$ cat src/rtl/scene_scheduler.sv
// -----------------------------------------------------------------------------
// scene_scheduler
//
// Frame-level sequencer between the LED driver's frame timing and a bank of
// 64x64 painters plus the panel framebuffer write port. On each accepted
// frame_start it scans all 4096 coordinates in raster order (x fastest),
// keeps frame/scene stable for the scan, and emits framebuffer write strobes
// delayed by the painter latency. At every frame boundary the active scene
// advances, either automatically after SCENE_FRAMES frames or on request
// from next_btn.
//
// Ports
//   clk, resetn          clock, synchronous active-low reset
//   frame_start          pulse from LED driver: paint next frame (IDLE only)
//   next_btn             debounced pulse: request scene advance
//   fb_ready             framebuffer accepts a new coordinate this cycle
//   frame                frame number to painters
//   scene                active painter select
//   x, y                 painter coordinates
//   pix_we, pix_x, pix_y framebuffer write strobe and address
//   busy                 high in SCAN, DRAIN, DONE
//   frame_done           one-cycle pulse in DONE
//   drop_count           saturating count of ignored frame_start pulses
// -----------------------------------------------------------------------------
module scene_scheduler #(
    parameter int FRAME_BITS    = 12,
    parameter int SCENES        = 4,
    parameter int SCENE_FRAMES  = 1024,
    parameter int PAINT_LATENCY = 1
) (
    input  logic                  clk,
    input  logic                  resetn,
    input  logic                  frame_start,
    input  logic                  next_btn,
    input  logic                  fb_ready,
    output logic [FRAME_BITS-1:0] frame,
    output logic [1:0]            scene,
    output logic [5:0]            x,
    output logic [5:0]            y,
    output logic                  pix_we,
    output logic [5:0]            pix_x,
    output logic [5:0]            pix_y,
    output logic                  busy,
    output logic                  frame_done,
    output logic [7:0]            drop_count
);

    localparam int FIS_W = (SCENE_FRAMES > 1) ? $clog2(SCENE_FRAMES) : 1;
    localparam logic [FIS_W-1:0] FIS_LAST   = FIS_W'(SCENE_FRAMES - 1);
    localparam logic [1:0]       SCENE_LAST = 2'(SCENES - 1);
    localparam logic [2:0]       DRAIN_LAST = 3'(PAINT_LATENCY - 1);

    typedef enum logic [1:0] {
        S_IDLE,
        S_SCAN,
        S_DRAIN,
        S_DONE
    } state_t;

    state_t                state_q, state_d;
    logic [5:0]            x_q, x_d;
    logic [5:0]            y_q, y_d;
    logic [FRAME_BITS-1:0] frame_q, frame_d;
    logic [1:0]            scene_q, scene_d;
    logic [FIS_W-1:0]      fis_q, fis_d;
    logic                  pend_q, pend_d;
    logic [7:0]            drop_q, drop_d;
    logic [2:0]            drain_q, drain_d;
    logic                  issue;
    logic                  step;

    // Write pipeline entries: {issue, x, y}
    logic [12:0] pipe_q [PAINT_LATENCY];
    logic [12:0] pipe_d [PAINT_LATENCY];

    always_comb begin
        state_d = state_q;
        x_d     = x_q;
        y_d     = y_q;
        frame_d = frame_q;
        scene_d = scene_q;
        fis_d   = fis_q;
        drain_d = drain_q;
        drop_d  = drop_q;
        issue   = 1'b0;
        step    = 1'b0;

        case (state_q)
            S_IDLE: begin
                if (frame_start) begin
                    state_d = S_SCAN;
                    x_d     = 6'd0;
                    y_d     = 6'd0;
                end
            end
            S_SCAN: begin
                if (fb_ready) begin
                    issue = 1'b1;
                    x_d   = x_q + 6'd1;
                    if (x_q == 6'd63) begin
                        y_d = y_q + 6'd1;
                    end
                    if (x_q == 6'd63 && y_q == 6'd63) begin
                        state_d = S_DRAIN;
                        drain_d = 3'd0;
                    end
                end
            end
            S_DRAIN: begin
                // Fixed length so the last issued coordinate reaches pix_we
                if (drain_q == DRAIN_LAST) begin
                    state_d = S_DONE;
                end else begin
                    drain_d = drain_q + 3'd1;
                end
            end
            S_DONE: begin
                state_d = S_IDLE;
                frame_d = frame_q + 1'b1;
                // Button and auto-advance collapse into a single step
                step    = pend_q || (fis_q == FIS_LAST);
                if (step) begin
                    scene_d = (scene_q == SCENE_LAST) ? 2'd0 : scene_q + 2'd1;
                    fis_d   = '0;
                end else begin
                    fis_d   = fis_q + 1'b1;
                end
            end
            default: state_d = S_IDLE;
        endcase

        // A press arriving in the DONE cycle survives into the next frame
        pend_d = (pend_q && !step) || next_btn;

        if (frame_start && state_q != S_IDLE && drop_q != 8'hFF) begin
            drop_d = drop_q + 8'd1;
        end
    end

    always_comb begin
        for (int i = 0; i < PAINT_LATENCY; i++) begin
            pipe_d[i] = (i == 0) ? {issue, x_q, y_q} : pipe_q[(i == 0) ? 0 : i - 1];
        end
    end

    always_ff @(posedge clk) begin
        if (!resetn) begin
            state_q <= S_IDLE;
            x_q     <= 6'd0;
            y_q     <= 6'd0;
            frame_q <= '0;
            scene_q <= 2'd0;
            fis_q   <= '0;
            pend_q  <= 1'b0;
            drop_q  <= 8'd0;
            drain_q <= 3'd0;
            for (int i = 0; i < PAINT_LATENCY; i++) begin
                pipe_q[i] <= '0;
            end
        end else begin
            state_q <= state_d;
            x_q     <= x_d;
            y_q     <= y_d;
            frame_q <= frame_d;
            scene_q <= scene_d;
            fis_q   <= fis_d;
            pend_q  <= pend_d;
            drop_q  <= drop_d;
            drain_q <= drain_d;
            for (int i = 0; i < PAINT_LATENCY; i++) begin
                pipe_q[i] <= pipe_d[i];
            end
        end
    end

    assign frame      = frame_q;
    assign scene      = scene_q;
    assign x          = x_q;
    assign y          = y_q;
    assign pix_we     = pipe_q[PAINT_LATENCY-1][12];
    assign pix_x      = pipe_q[PAINT_LATENCY-1][11:6];
    assign pix_y      = pipe_q[PAINT_LATENCY-1][5:0];
    assign busy       = (state_q != S_IDLE);
    assign frame_done = (state_q == S_DONE);
    assign drop_count = drop_q;

endmodule

$ cat config.mk
export PLATFORM = asap7
export DESIGN_NAME = scene_scheduler
export DESIGN_NICKNAME = d
export VERILOG_FILES = /design/src/rtl/scene_scheduler.sv
export SDC_FILE = /design/constraint.sdc
export NUM_CORES = 1
export LEC_CHECK = 0
export BUFFER_PORTS_ARGS = -buffer_cell BUFx2_ASAP7_75t_R
export CAP_MARGIN = 30
export CELL_PAD_IN_SITES_DETAIL_PLACEMENT = 1
export CELL_PAD_IN_SITES_GLOBAL_PLACEMENT = 1
export CORE_ASPECT_RATIO = 0.75
export CORE_MARGIN = 1.2
export CORE_UTILIZATION = 47
export CORNER = TC
export DETAILED_ROUTE_END_ITERATION = 6
export PLACE_DENSITY_LB_ADDON = 0.08
export SYNTH_ARGS = -nofsm -noshare
export SYNTH_HDL_FRONTEND = slang
export SYNTH_SLANG_ARGS = --single-unit
$ cat constraint.sdc
# times in ps, capacitances in fF
create_clock -name clk -period 500 [get_ports clk]
set_clock_uncertainty 15 [all_clocks]
set_input_delay 100 -clock clk [delete_from_list [all_inputs] [get_ports clk]]
set_output_delay 100 -clock clk [all_outputs]
set_load 1 [all_outputs]
# Word-level counts from Yosys, hierarchy flattened
# Memory sizes are Yosys's and may differ from the RTL's.
# Cells that the tools add are included.
[word_totals]
word_cells = 73
ramBits = 13
romBits = 0
input_bits = 5
output_inout_bits = 49
ff_bits = 50
latch_bits = 0
memories = 1
[classes]
n_mul = 0
n_div = 0
shifts = 0
addsub = 7
n_lt_le_gt_ge = 0
reduce_logical = 18
bitwise = 0
mux = 24
n_eq_ne = 14
[memory_table]
columns = ["memory", "words", "word_bits", "rd", "rd_clocked_by_memory_dff", "write_ports", "line", "rtl"]
rows = [
  ["pipe_q", 1, 13, 1, 0, 1, "73", "logic [12:0] pipe_q [PAINT_LATENCY];"],
]
[op_table]
columns = ["cell", "count"]
rows = [
  ["$mux 6", 4],
  ["$pmux 6 s2", 2],
  ["$mux 13", 1],
  ["$reduce_or 13->1", 1],
  ["$add 12x1->12 const B", 1],
  ["$add 6x1->6 const B", 2],
  ["$eq 6x6->1 const B", 2],
  ["$ne 2x2->1 const B", 6],
  ["$reduce_and 4->1", 3],
  ["$add 10x1->10 const B", 1],
  ["$eq 10x10->1 const B", 1],
  ["$mux 10", 1],
  ["$mux 2", 5],
  ["$mux 3", 3],
  ["$add 8x1->8 const B", 1],
  ["$ne 8x8->1 const B", 1],
  ["$pmux 2 s4", 1],
  ["$eq 2x2->1 const B", 3],
  ["$mux 1", 6],
  ["$pmux 3 s2", 1],
  ["$reduce_bool 2->1", 3],
  ["$logic_and 1x1->1", 4],
  ["$add 3x1->3 const B", 1],
  ["$logic_not 3->1", 1],
  ["other kinds (7)", 8],
]

# Longest topological paths before layout
# Gate-level depths: netlist of run 1.
[logic_depth]
depth_word = 6
mapped_depth = 7
depth_no_buf = 5

# Least setup slack after synthesis of run 1
# No wires, ideal clock.
[synth_timing]
path_type = "reg-to-reg"
start = "register state_q[0]"
end = "register frame_q[8], in the netlist frame[8]"
stages_incl_launch_ff = 7
synth_period_minus_slack_ps = 303.5
setup_time_ps = 20.2
t_required_ps = 464.8
slack_ps = 196.5
n_path_buf = 1
arrival_time_ps = 268.4
cell_sequence = "DFFHQNx1 -> BUFx6f -> OR5x1 -> OR3x1 -> OR3x1 -> NAND2x1 -> AND3x2"
[synth_via]
elab_chain_cells = 1
[synth_rtl]
columns = ["element", "line", "rtl"]
rows = [
  ["start: declaration", "60", "state_t state_q, state_d;"],
  ["start signal: assignment", "161", "state_q <= state_d;"],
  ["$eq 2x2->1", "88", "case (state_q)"],
  ["end signal: assignment", "164", "frame_q <= frame_d;"],
  ["end: declaration", "63", "logic [FRAME_BITS-1:0] frame_q, frame_d;"],
]
# Every way passes these cells.
# A chain may end at the register's enable or synchronous reset.

# Final worst setup path of run 1
[layout_timing]
start = "register state_q[1]"
end = "output frame_done"
[layout_via]
elab_chain_cells = 1
[layout_rtl]
columns = ["element", "line", "rtl"]
rows = [
  ["$eq 2x2->1", "184", "assign frame_done = (state_q == S_DONE);"],
  ["end: declaration", "44", "output logic frame_done,"],
]
# Every way passes these cells.

==> key figures, run 1 <==
Logic synthesis
  – Largest family of logic cells by synthesized area: simple AND/OR/NAND/NOR gates
  – Syn nets: 330
  – Asr flop ratio synth: 0
  – Adder-cell share of the synthesized area: 0
  – Post-synthesis cell type count: 27
  – Mapped Cells: about 330
  – Post-synthesis compound-gate area fraction: 0.142
  – Synth Warn #: 1
  – Synth Flop Type: DFFHQNx1
  – Synthesized area per cell: 0.126 sq um
  – Post-synthesis simple-gate area fraction: 0.291
  – Number of synthesized register bits: 63
  – XOR/XNOR Fraction of Synth Area: 0.0399
  – Sequential area share after synthesis: 0.448
  – Mapped cell area: a little over 40 sq um

Power and ir drop
  – Pwr Density: between 6000 and 7000 nW/um^2
  – VDD IR max: between 2000 and 3000 uV
  – Leakage: roughly 48 nW

Clock network
  – Setup bufs post-CTS: 0
  – Post-CTS Hold Fix Bufs: 0
  – Root Driver: BUFx4
  – Clk buf depth: 2
  – H-tree depth: 3
  – Worst-Skew Late Latency: 62 ps
  – CTS resizes: 0
  – Num CTS Buffers: 9
  – Worst-path clk slew: around 21 ps
  – TritonCTS clock tree: done
  – Clk sink count: 63

Timing
  – Final hold viol count: 0
  – Fmax: ~2.7 GHz
  – Worst Tran Pin Value: around 110 ps
  – Slew Limit Headroom: 0.648
  – Minimum clock period: between 300 and 400 ps
  – Final period utilization: 0.734
  – Final worst slack: ~130 ps
  – Final setup fails: 0
  – Max Slew Vio Count: 0
  – Setup Total Neg Slack: 0 ps
  – Hold slack: approximately 39 ps
  – RSZ-0062 raised after global routing: false

Critical path
  – Crit path max fanout: 16
  – CP Launch Type: register
  – Worst reg2reg setup slack: about 160 ps
  – WP data required: 385 ps
  – Worst R2R End: scene[1]$_SDFFE_PN0P_
  – Crit Path Class: register to primary output
  – Crit path DAT: approximately 250 ps
  – FF-to-FF Start: state_q[1]$_SDFFE_PN0P_
  – Crit. End Element: primary output
  – Reg2Reg Depth: 5

Global route
  – First-pass GRT wire length: 1260 um
  – Pin count of the biggest net entering global routing: 30
  – Total GRT Usage: 0.0690
  – Number of global-route vias before repair: 2678
  – GRT overflow: 0

Detailed routing
  – DR vias/cell: between 6 and 7
  – Drt drc: 0
  – Avg WL per Cell: roughly 1.7 um
  – Vias: between 2000 and 3000
  – DR pass1 iterations: 3
  – Final WL: roughly 740 um
  – Initial DRC Count: 59
  – Antenna viol nets, final: 0

Final layout
  – # diodes: 0
  – P&R area growth vs syn: 17.1%
  – Fillers: 658
  – Area of the multi-input gates: 19.4 sq um
  – Register Area: between 15 and 20 sq um
  – Fin util: 0.573
  – Final nets: 386
  – Share of cells above drive strength 1: 0.378

Hold path
  – Hold endpoint: y[3]$_SDFFE_PN0P_
  – Worst hold path depth: 1
  – Worst min-delay path class: register to register
  – Min-delay src: y[3]$_SDFFE_PN0P_

Flow run
  – Maxcap violations: 0

Die
  – DIE AREA: roughly 140 sq um
  – Initial Utilization: 0.489
  – Core Box Area: about 84 sq um
  – Die height: 10.5 um
  – Total I/O pin count: 54
  – Row cnt: 29
  – Die Width: ~13 um

Place
  – Detailed placement HPWL: roughly 560 um
  – Placer congestion estimate: approximately 0.54
  – Post-Place Worst Slack: ~160 ps
  – I/O Buffers: 53

Status
  – Status: finished clean
## state kept, by name, summed over array words and instances, names as in the netlist
signal	cells
x	6
pipe_q	13
fis_q	10
pend_q	1
frame	12
state_q	2
drop_count	8
drain_q	3
scene	2
y	6
## worst max path at each step
| stage | cells after the start | slack (ps) | start | to |
|---|---|---|---|---|
| finish | 3 | 133 | state_q[1]$_SDFFE_PN0P_ | frame_done |
| global route | 3 | 120 | state_q[1]$_SDFFE_PN0P_ | frame_done |
| CTS | 3 | 130 | state_q[1]$_SDFFE_PN0P_ | frame_done |
| detailed placement | 5 | 158 | state_q[1]$_SDFFE_PN0P_ | scene[1]$_SDFFE_PN0P_ |
| global placement | 5 | 160 | state_q[1]$_SDFFE_PN0P_ | scene[1]$_SDFFE_PN0P_ |
| floorplan | 6 | 196 | state_q[0]$_SDFFE_PN0P_ | frame[8]$_SDFFE_PN0P_ |
## area by class of cell
| type | instances | share of cell area |
|---|---|---|
| sequential | 63 | 0.383 |
| timing repair buffer | 54 | 0.0823 |
| tap | 58 | 0.0352 |
| clock buffer | 13 | 0.0392 |
| clock inverter | 3 | 0.00456 |
| multi-input combinational | 196 | 0.404 |
| inverter | 57 | 0.0520 |
## Yosys cell counts, types with 2 or more instances
cell type,count,area (sq um)
OA211x2,4,0.467
OR3x1,19,1.66
XNOR2x1,2,0.350
NAND2x1,19,1.66
OA22x2,2,0.292
OR4x1,6,0.612
AND2x2,26,2.27
OR5x1,3,0.350
AND3x1,28,2.45
AOI21x1,5,0.583
AO32x1,2,0.233
DFFHQNx1,63,18.4
NOR2x1,8,0.700
AO21x1,9,0.787
BUFx2,8,0.583
AND4x1,6,0.612
OA21x2,20,2.04
XNOR2x2,7,1.12
INVx1,57,2.49
OR2x2,13,1.14
AND3x2,2,0.204
OAI21x1,11,1.28
## placed cells by master (no fill, tap or decap), drive strengths merged
cell type,netlist,routed
OA21,20,20
XNOR2,9,9
OA211,4,4
AND4,6,6
OR2,13,13
AOI21,5,5
INV,57,60
DFFHQN,63,63
OR4,6,6
AND5,1,1
AND2,27,27
BUF,9,67
AO22,1,1
OR5,3,3
AO32,2,2
NOR2,8,8
OAI21,11,11
OR3,19,19
OA22,2,2
AND3,30,30
NAND2,19,19
AO21,9,9
XOR2,1,1
## critical path, cell delays in order (launching register included)
cell and delay (ps):
DFFHQNx1 101, OR2x2 50, INVx1 16, BUFx2 22
## cells by family (layout without fill, tap and decap cells)
group,count (synthesis),after routing
buf+inv,66,127
compound gates,54,54
simple gates,132,132
flops,63,63
xor+xnor,10,10
## per-stage QoR
step	instances	total power, mW	area [sq um]
3_5_place_dp	428	0.173	45.9
5_1_grt	444	0.305	48.0
4_1_cts	444	0.299	48.0
3_3_place_gp	428	0.173	45.9
6_report	444	0.297	48.0
2_1_floorplan	325	0.170	41.0
## where the power goes
| group | switching, mW | leakage (nW) | internal, mW | total [mW] |
|---|---|---|---|---|
| logic | 0.00907 | 31.3 | 0.00625 | 0.0154 |
| clock network | 0.0552 | 2.77 | 0.0747 | 0.130 |
| registers | 0.00159 | 13.8 | 0.150 | 0.151 |
| total | 0.0659 | 47.9 | 0.231 | 0.297 |
## per-layer routing
| layer | global-route usage | wire, um | vias to the layer above |
|---|---|---|---|
| M7 | 0 | 0 | - |
| M6 | 0 | 0 | 0 |
| M5 | 0.0224 | 26 | 0 |
| M4 | 0.0346 | 59 | 38 |
| M3 | 0.116 | 316 | 110 |
| M2 | 0.166 | 336 | 1494 |
| M1 | - | - | 1172 |
(Power assumes the default switching activity.)
==> inputs of run 2 (changes only) <==
--- a/config.mk
+++ b/config.mk
@@ -5,13 +5,14 @@
 export SDC_FILE = /design/constraint.sdc
 export NUM_CORES = 1
 export LEC_CHECK = 0
+export ABC_AREA = 1
 export BUFFER_PORTS_ARGS = -buffer_cell BUFx2_ASAP7_75t_R
 export CAP_MARGIN = 30
 export CELL_PAD_IN_SITES_DETAIL_PLACEMENT = 1
 export CELL_PAD_IN_SITES_GLOBAL_PLACEMENT = 1
 export CORE_ASPECT_RATIO = 0.75
 export CORE_MARGIN = 1.2
-export CORE_UTILIZATION = 47
+export CORE_UTILIZATION = 41
 export CORNER = TC
 export DETAILED_ROUTE_END_ITERATION = 6
 export PLACE_DENSITY_LB_ADDON = 0.08
==> constraint.sdc (replaced) <==
# times in ps, capacitances in fF
create_clock -name clk -period 300 [get_ports clk]
set_clock_uncertainty 15 [all_clocks]
set_input_delay 60 -clock clk [delete_from_list [all_inputs] [get_ports clk]]
set_output_delay 60 -clock clk [all_outputs]
set_load 1 [all_outputs]
==> run 2 against run 1 <==
  * Design area is 15% higher
  * Register-to-register slack worse by 150 ps
  * First-iteration DRC count shrank 20%
  * Clock power increased by 52%
  * Clock-buffer cell count is 2 higher
  * Via count up 13%
  * Combinational power rose to 8.4 times the previous value
  * Total power up 100%
  * Wire length is 17% higher
  * Highest routed layer unchanged
==> key figures, run 2 <==
Place
  – Post-Place Worst Slack: 10.1 ps (was 158 ps)
  – DP Cell Count: 497 (was 428)
  – Placer congestion estimate: 0.526 (was 0.544)
  – I/O Buffers: 53 (unchanged)
  – Detailed placement HPWL: 679 um (was 559 um)

Detailed routing
  – Final WL: 866 um (was 740 um)
  – DR pass1 iterations: 2 (was 3)
  – M3 wire len: 383 um (was 316 um)
  – Initial DRC Count: 47 (was 59)
  – Avg WL per Cell: 1.67 um (about the same)
  – Drt drc: 0 (unchanged)
  – M4 Routed Length: 52 um (was 59 um)
  – M2 Wirelength: 399 um (was 336 um)
  – DR vias/cell: 6.13 (was 6.34)
  – Vias: 3179 (was 2814)
  – Antenna viol nets, final: 0 (unchanged)

Timing
  – Final period utilization: 0.960
  – Final worst slack: 12.1 ps (was 133 ps)
  – Slew Limit Headroom: 0.651 (was 0.648)
  – Minimum clock period: 288 ps
  – Final hold viol count: 0 (unchanged)
  – Fmax: approximately 3.5 GHz
  – Final setup fails: 0 (unchanged)
  – Max Slew Vio Count: 0 (unchanged)
  – Worst Tran Pin Value: 112 ps (was 113 ps)

Die
  – Total I/O pin count: 54 (unchanged)
  – Initial Utilization: 0.429 (was 0.489)
  – Die height: 11.7 um (was 10.5 um)
  – Core Box Area: 109 sq um (was 83.7 sq um)
  – Die Width: 14.7 um (was 13.2 um)
  – DIE AREA: 172 sq um (was 138 sq um)
  – Row cnt: 33 (was 29)

Final layout
  – P&R area growth vs syn: 18.0% (was 17.1%)
  – Commonest cells after routing, fill and taps aside: 70 x INVx1, 61 x DFFHQNx1, 55 x BUFx2 (was 63 x DFFHQNx1, 57 x INVx1, 53 x BUFx2)
  – # diodes: 0 (unchanged)
  – Most common cell after layout, fill and taps aside: INVx1 (was DFFHQNx1)
  – Share of cells above drive strength 1: 0.313 (was 0.378)
  – Final nets: 453 (was 386)
  – Post-route insts no fill: 519 (was 444)
  – Max FFs per register: 13 (unchanged)
  – Biggest register: pipe_q (unchanged)

Clock network
  – Clk buf depth: 2 (unchanged)
  – H-tree depth: 3 (unchanged)
  – Worst-path clk slew: 21 ps (about the same)
  – Root Driver: BUFx4 (unchanged)
  – TritonCTS clock tree: done (unchanged)
  – Num CTS Buffers: 9 (unchanged)
  – Post-CTS Hold Fix Bufs: 0 (unchanged)
  – Worst-Skew Late Latency: 62 ps (about the same)
  – Clk sink count: 63 (unchanged)

Logic synthesis
  – Mapped cell area: 46.9 sq um (was 41.0 sq um)
  – Commonest cells post-synth: 71 x INVx1, 63 x DFFHQNx1, 54 x NOR2x1 (was 63 x DFFHQNx1, 57 x INVx1, 28 x AND3x1)
  – Adder-cell share of the synthesized area: 0 (unchanged)
  – Mapped Cells: 374 (was 325)
  – Largest family of logic cells by synthesized area: simple AND/OR/NAND/NOR gates (unchanged)
  – Post-synth top area share: 0.392 (was 0.448)
  – Post-synthesis simple-gate area fraction: 0.294 (was 0.291)
  – Number of synthesized register bits: 63 (unchanged)
  – Post-synthesis compound-gate area fraction: 0.189 (was 0.142)
  – XOR/XNOR Fraction of Synth Area: 0.0345 (was 0.0399)
  – Asr flop ratio synth: 0 (unchanged)
  – Synth Warn #: 1 (unchanged)
  – Most common cell in the netlist: INVx1 (was DFFHQNx1)
  – Syn nets: 379 (was 330)
  – Synth Flop Type: DFFHQNx1 (unchanged)
  – Cell taking the most area after synthesis: DFFHQNx1 (unchanged)
  – Synthesized area per cell: 0.125 sq um (was 0.126 sq um)
  – Sequential area share after synthesis: 0.392 (was 0.448)
  – Top post-synthesis cells by area: DFFHQNx1 39%, NOR2x1 10%, INVx1 6.6%, AOI21x1 6.2%, NAND2x1 5.8% (was DFFHQNx1 45%, INVx1 6.1%, AND3x1 6.0%, AND2x2 5.6%, OA21x2 5.0%)
  – Post-synthesis cell type count: 31 (was 27)

Global route
  – GR Layer Usage M4: 0.0268 (was 0.0346)
  – Total GRT Usage: 0.0652 (was 0.0690)
  – M2 GRT Util: 0.155 (was 0.166)
  – GRT overflow: 0 (unchanged)
  – GR Util M3: 0.116 (about the same)
  – Pin count of the biggest net entering global routing: 21 (was 30)
  – Number of global-route vias before repair: 3079 (was 2678)
  – Top Usage Layer GRT: M2 (unchanged)
  – First-pass GRT wire length: 1430 um (was 1260 um)

Critical path
  – Crit path max fanout: 5 (was 16)
  – Crit Path Class: register to register (was register to primary output)
  – CP Launch Type: register (unchanged)
  – Crit. End Element: register (was primary output)
  – Crit path cell chain: BUFx3 > INVx3 > BUFx3 > NAND2x1 > AO21x2 > INVx1 > NOR2x1 > INVx1 > OAI21x1 > AOI21x1 (was OR2x2 > INVx1 > BUFx2)
  – Slowest stage cell, crit path: DFFHQNx2 (was DFFHQNx1)
  – Slowest cell delay on critical path: 72 ps (was 101 ps)
  – Crit path DAT: 319 ps (was 252 ps)
  – WP data required: 331 ps (was 385 ps)

Power and ir drop
  – VDD IR max: 2520 uV (was 2790 uV)
  – Leakage: 51.3 nW (was 47.9 nW)
  – Pwr Density: 10800 nW/um^2 (was 6190 nW/um^2)
  – Final Power: 0.596 mW (was 0.297 mW)

Hold path
  – Worst min-delay path class: primary input to register (was register to register)

Flow run
  – Maxcap violations: 0 (unchanged)

Status
  – Status: finished clean (unchanged)
-- run 2: changes by cell type in the layout (fill, tap and decap cells not counted), sizes merged, moves of 13 or more --
cell   delta
NAND2    +20
NOR2     +54
BUF      +18
AOI21    +20
AND2     -17
OR2      -13
INV      +17
AND3     -20
-- run 2: final cells by class --
| cell class | instances | area [sq um] |
|---|---|---|
| multi-input combinational | 228 | 24.3 |
| timing repair buffer | 70 | 5.35 |
| fill | 760 | 53.9 |
| clock buffer | 15 | 1.79 |
| inverter | 76 | 3.48 |
| clock inverter | 1 | 0.0729 |
| sequential | 63 | 18.4 |
| tap | 66 | 1.92 |
-- run 2: worst max-delay path: cells and delay by family (launching register included) --
family / cells / cell delay (ps)
AO/OA/AOI/OAI: 3 / 57
flip-flops: 1 / 72
buffers and inverters: 5 / 87
AND/OR/NAND/NOR: 2 / 39
-- run 2: kinds of logic (layout without fill, tap and decap cells) --
logic type	after synthesis	count (layout)
simple gates	139	139
flops	63	63
compound gates	79	79
buf+inv	83	162
xor+xnor	10	10
-- run 2: path summary, 6_finish.rpt --
check                             startpoint                         end  slack, ps  cells after the start
setup / recovery     state_q[1]$_SDFFE_PN0P_     state_q[0]$_SDFFE_PN0P_         12                     10
hold / removal                        resetn       scene[1]$_SDFFE_PN0P_         10                      3
setup reg to reg     state_q[1]$_SDFFE_PN0P_     state_q[0]$_SDFFE_PN0P_         12                     10
hold reg to reg   drop_count[7]$_SDFFE_PN0P_  drop_count[6]$_SDFFE_PN0P_         42                      1
-- run 2: metrics by stage --
| stage | hold WS [ps] | util | TNS, ps | area [sq um] |
|---|---|---|---|---|
| after floorplan | 40.6 | - | 0 | 46.9 |
| after global routing | 7.50 | 0.506 | -0.556 | 55.3 |
| final | 10.0 | 0.506 | 0 | 55.3 |
| after detailed placement | 43.7 | 0.484 | 0 | 52.9 |
| after global placement | 42.7 | 0.484 | 0 | 52.9 |
| after CTS | 8.87 | 0.503 | 0 | 54.9 |
-- run 2: report_power, final --
part / leakage, nW / switching, mW / total (mW) / internal [mW]
clock network: 2.34 / 0.0885 / 0.198 / 0.109
logic: 35.1 / 0.0844 / 0.130 / 0.0454
registers: 13.9 / 0.00804 / 0.268 / 0.260
total: 51.3 / 0.181 / 0.596 / 0.415
-- run 2: timing repair --
action,4_1_cts,5_1_grt
setup buffers,2,4
endpoints found under the setup margin,2,2
pin swaps,0,1
gates resized for setup,2,1
-- run 2: metal layers --
| metal | share of wire | up-vias |
|---|---|---|
| M2 | 0.46 | 1715 |
| M6 | 0 | 0 |
| M7 | 0 | - |
| M4 | 0.060 | 42 |
| M3 | 0.44 | 113 |
| M1 | - | 1309 |
| M5 | 0.036 | 0 |
==> inputs of run 3 (changes only) <==
--- a/config.mk
+++ b/config.mk
@@ -5,16 +5,16 @@
 export SDC_FILE = /design/constraint.sdc
 export NUM_CORES = 1
 export LEC_CHECK = 0
-export ABC_AREA = 1
 export BUFFER_PORTS_ARGS = -buffer_cell BUFx2_ASAP7_75t_R
 export CAP_MARGIN = 30
 export CELL_PAD_IN_SITES_DETAIL_PLACEMENT = 1
 export CELL_PAD_IN_SITES_GLOBAL_PLACEMENT = 1
 export CORE_ASPECT_RATIO = 0.75
 export CORE_MARGIN = 1.2
-export CORE_UTILIZATION = 41
+export CORE_UTILIZATION = 40
 export CORNER = TC
 export DETAILED_ROUTE_END_ITERATION = 6
+export GPL_TIMING_DRIVEN = 0
 export PLACE_DENSITY_LB_ADDON = 0.08
 export SYNTH_ARGS = -nofsm -noshare
 export SYNTH_HDL_FRONTEND = slang
==> run 3 against run 2 <==
  * Non-clock buffer count grew 2
  * Register-to-register slack lost 8 ps
  * Total power shrank 20%
  * Highest routed layer unchanged
  * Largest cell class unchanged
==> key figures, run 3 (same netlist as run 1, synthesis figures left out) <==
Status
  – Status: finished clean (unchanged)

Final layout
  – Register Area: 18.4 sq um (about the same)
  – Most common cell after layout, fill and taps aside: DFFHQNx1 (was INVx1)
  – # diodes: 0 (unchanged)
  – Commonest cells after routing, fill and taps aside: 62 x DFFHQNx1, 61 x BUFx2, 55 x INVx1 (was 70 x INVx1, 61 x DFFHQNx1, 55 x BUFx2)
  – P&R area growth vs syn: 20.7% (was 18.0%)
  – Post-route insts no fill: 465 (was 519)
  – Fin util: 0.509 (was 0.506)
  – Area of the multi-input gates: 19.4 sq um (was 24.3 sq um)
  – Biggest register: pipe_q (unchanged)
  – Post-route cell area: 49.5 sq um (was 55.3 sq um)
  – Final nets: 404 (was 453)
  – Fillers: 693 (was 760)
  – Share of cells above drive strength 1: 0.414 (was 0.313)
  – Max FFs per register: 13 (unchanged)

Clock network
  – H-tree depth: 3 (unchanged)
  – Clk sink count: 63 (unchanged)
  – Clk buf depth: 2 (unchanged)
  – Root Driver: BUFx4 (unchanged)
  – Num CTS Buffers: 9 (unchanged)
  – TritonCTS clock tree: done (unchanged)
  – Worst-path clk slew: 20 ps (was 21 ps)
  – Post-CTS Hold Fix Bufs: 0 (unchanged)
  – Worst-Skew Late Latency: 62 ps (about the same)

Flow run
  – Maxcap violations: 0 (unchanged)

Critical path
  – Crit path DAT: 331 ps (was 319 ps)
  – CP Launch Point: state_q[1]$_SDFFE_PN0P_ (unchanged)
  – CP top delay family: simple AND/OR/NAND/NOR gates (was buffers and inverters)
  – Worst R2R End: scene[1]$_SDFFE_PN0P_ (was state_q[0]$_SDFFE_PN0P_)
  – Setup crit end: scene[1]$_SDFFE_PN0P_ (was state_q[0]$_SDFFE_PN0P_)
  – Worst reg2reg setup slack: 4 ps (was 12 ps)
  – FF-to-FF Start: state_q[1]$_SDFFE_PN0P_ (unchanged)
  – Critical path depth: 5 (was 10)
  – Crit Path Class: register to register (unchanged)
  – Crit path cell chain: OR5x1 > OR5x1 > OA22x2 > OAI21x1 > AND3x2 (was BUFx3 > INVx3 > BUFx3 > NAND2x1 > AO21x2 > INVx1 > NOR2x1 > INVx1 > OAI21x1 > AOI21x1)
  – Buf+Inv Stages, Crit Path: 0 (was 5)
  – Crit path max fanout: 6 (was 5)
  – Slowest cell delay on critical path: 73 ps (was 72 ps)
  – WP data required: 336 ps (was 331 ps)
  – Slowest stage cell, crit path: DFFHQNx2 (unchanged)
  – CP Launch Type: register (unchanged)
  – Crit. End Element: register (unchanged)
  – Top cell by count, worst path: OR5x1
  – Reg2Reg Depth: 5 (was 10)

Global route
  – First-pass GRT wire length: 1310 um (was 1430 um)
  – Total GRT Usage: 0.0656 (was 0.0652)
  – GRT overflow: 0 (unchanged)
  – Number of global-route vias before repair: 2784 (was 3079)
  – Pin count of the biggest net entering global routing: 11 (was 21)

Power and ir drop
  – Pwr Density: 9700 nW/um^2 (was 10800 nW/um^2)
  – P_int: 0.372 mW (was 0.415 mW)
  – Final Power: 0.480 mW (was 0.596 mW)
  – Sw Pwr: 0.107 mW (was 0.181 mW)
  – Leakage: 50.4 nW (was 51.3 nW)
  – Net switching share of the total power: 0.224 (was 0.304)
  – VDD IR max: 2260 uV (was 2520 uV)
  – Clock power frac: 0.411 (was 0.332)
  – Combinational fraction of design power: 0.064 (was 0.218)
  – Sequential share of power: 0.525 (was 0.451)

Timing
  – Final period utilization: 0.986 (was 0.960)
  – Minimum clock period: 296 ps (was 288 ps)
  – Fmax: 3.38 GHz (was 3.47 GHz)
  – Final worst slack: 4.08 ps (was 12.1 ps)
  – Slew Limit Headroom: 0.826 (was 0.651)
  – Max Slew Vio Count: 0 (unchanged)
  – Setup Total Neg Slack: 0 ps (unchanged)
  – Hold slack: 5.87 ps (was 10.0 ps)
  – Final hold viol count: 0 (unchanged)
  – RSZ-0062 raised after global routing: true
  – Worst Tran Pin Value: 55.6 ps (was 112 ps)
  – Final setup fails: 0 (unchanged)

Detailed routing
  – Vias: 2879 (was 3179)
  – Avg WL per Cell: 1.72 um (was 1.67 um)
  – Initial DRC Count: 68 (was 47)
  – DR pass1 iterations: 2 (unchanged)
  – Drt drc: 0 (unchanged)
  – Antenna viol nets, final: 0 (unchanged)
  – DR vias/cell: 6.19 (was 6.13)
  – Final WL: 802 um (was 866 um)

Place
  – I/O Buffers: 53 (unchanged)
  – DP Area: 46.6 sq um (was 52.9 sq um)
  – DP Cell Count: 440 (was 497)
  – Detailed placement HPWL: 600 um (was 679 um)
  – Placer congestion estimate: 0.527 (was 0.526)
  – Post-Place Worst Slack: -13.5 ps (was 10.1 ps)

Die
  – Total I/O pin count: 54 (unchanged)
  – Die height: 11.2 um (was 11.7 um)
  – Row cnt: 31 (was 33)
  – Die Width: 14.1 um (was 14.7 um)
  – DIE AREA: 157 sq um (was 172 sq um)
  – Initial Utilization: 0.422 (was 0.429)
  – Core Box Area: 97.2 sq um (was 109 sq um)

Hold path
  – Worst min-delay path class: primary input to register (unchanged)
  – Min-delay src: next_btn (was resetn)
-- run 3: layout make-up --
type	count	area share
Clock buffer	14	0.0357
Buffer	9	0.0147
Multi-Input combinational cell	196	0.393
Tap cell	62	0.0366
Timing Repair Buffer	63	0.0958
Clock inverter	1	0.00147
Inverter	57	0.0510
Sequential cell	63	0.372
-- run 3: timing repair --
item	CTS	global route
setup endpoints to repair	5	14
pin swaps	3	3
resized for setup	1	3
setup buffers	7	3
-- run 3: worst reg2reg max path, stage by stage, from the launching register on --
cell,delay (ps)
DFFHQNx2,73
OR5x1,52
OR5x1,63
OA22x2,39
OAI21x1,14
AND3x2,29
-- run 3: power by group through the flow --
stage | clock network, mW | registers, mW | logic [mW]
5_1_grt | 0.208 | 0.252 | 0.0326
4_1_cts | 0.200 | 0.252 | 0.0306
2_1_floorplan | 0 | 0.262 | 0.0222
3_5_place_dp | 0 | 0.262 | 0.0293
6_report | 0.197 | 0.252 | 0.0307
3_3_place_gp | 0 | 0.262 | 0.0294
-- run 3: layer usage --
metal / GRT usage / routed length [um]
M6: 0 / 0
M5: 0.0199 / 25
M3: 0.111 / 335
M4: 0.0393 / 62
M2: 0.153 / 378
M7: 0 / 0
-- run 3: worst min-delay path by stage --
stage                              to  depth (start not counted)
floorplan           y[4]$_SDFFE_PN0P_                          1
global placement    y[4]$_SDFFE_PN0P_                          1
detailed placement  y[3]$_SDFFE_PN0P_                          1
CTS                 pend_q$_SDFF_PN0_                          2
global route        pend_q$_SDFF_PN0_                          2
finish              pend_q$_SDFF_PN0_                          2
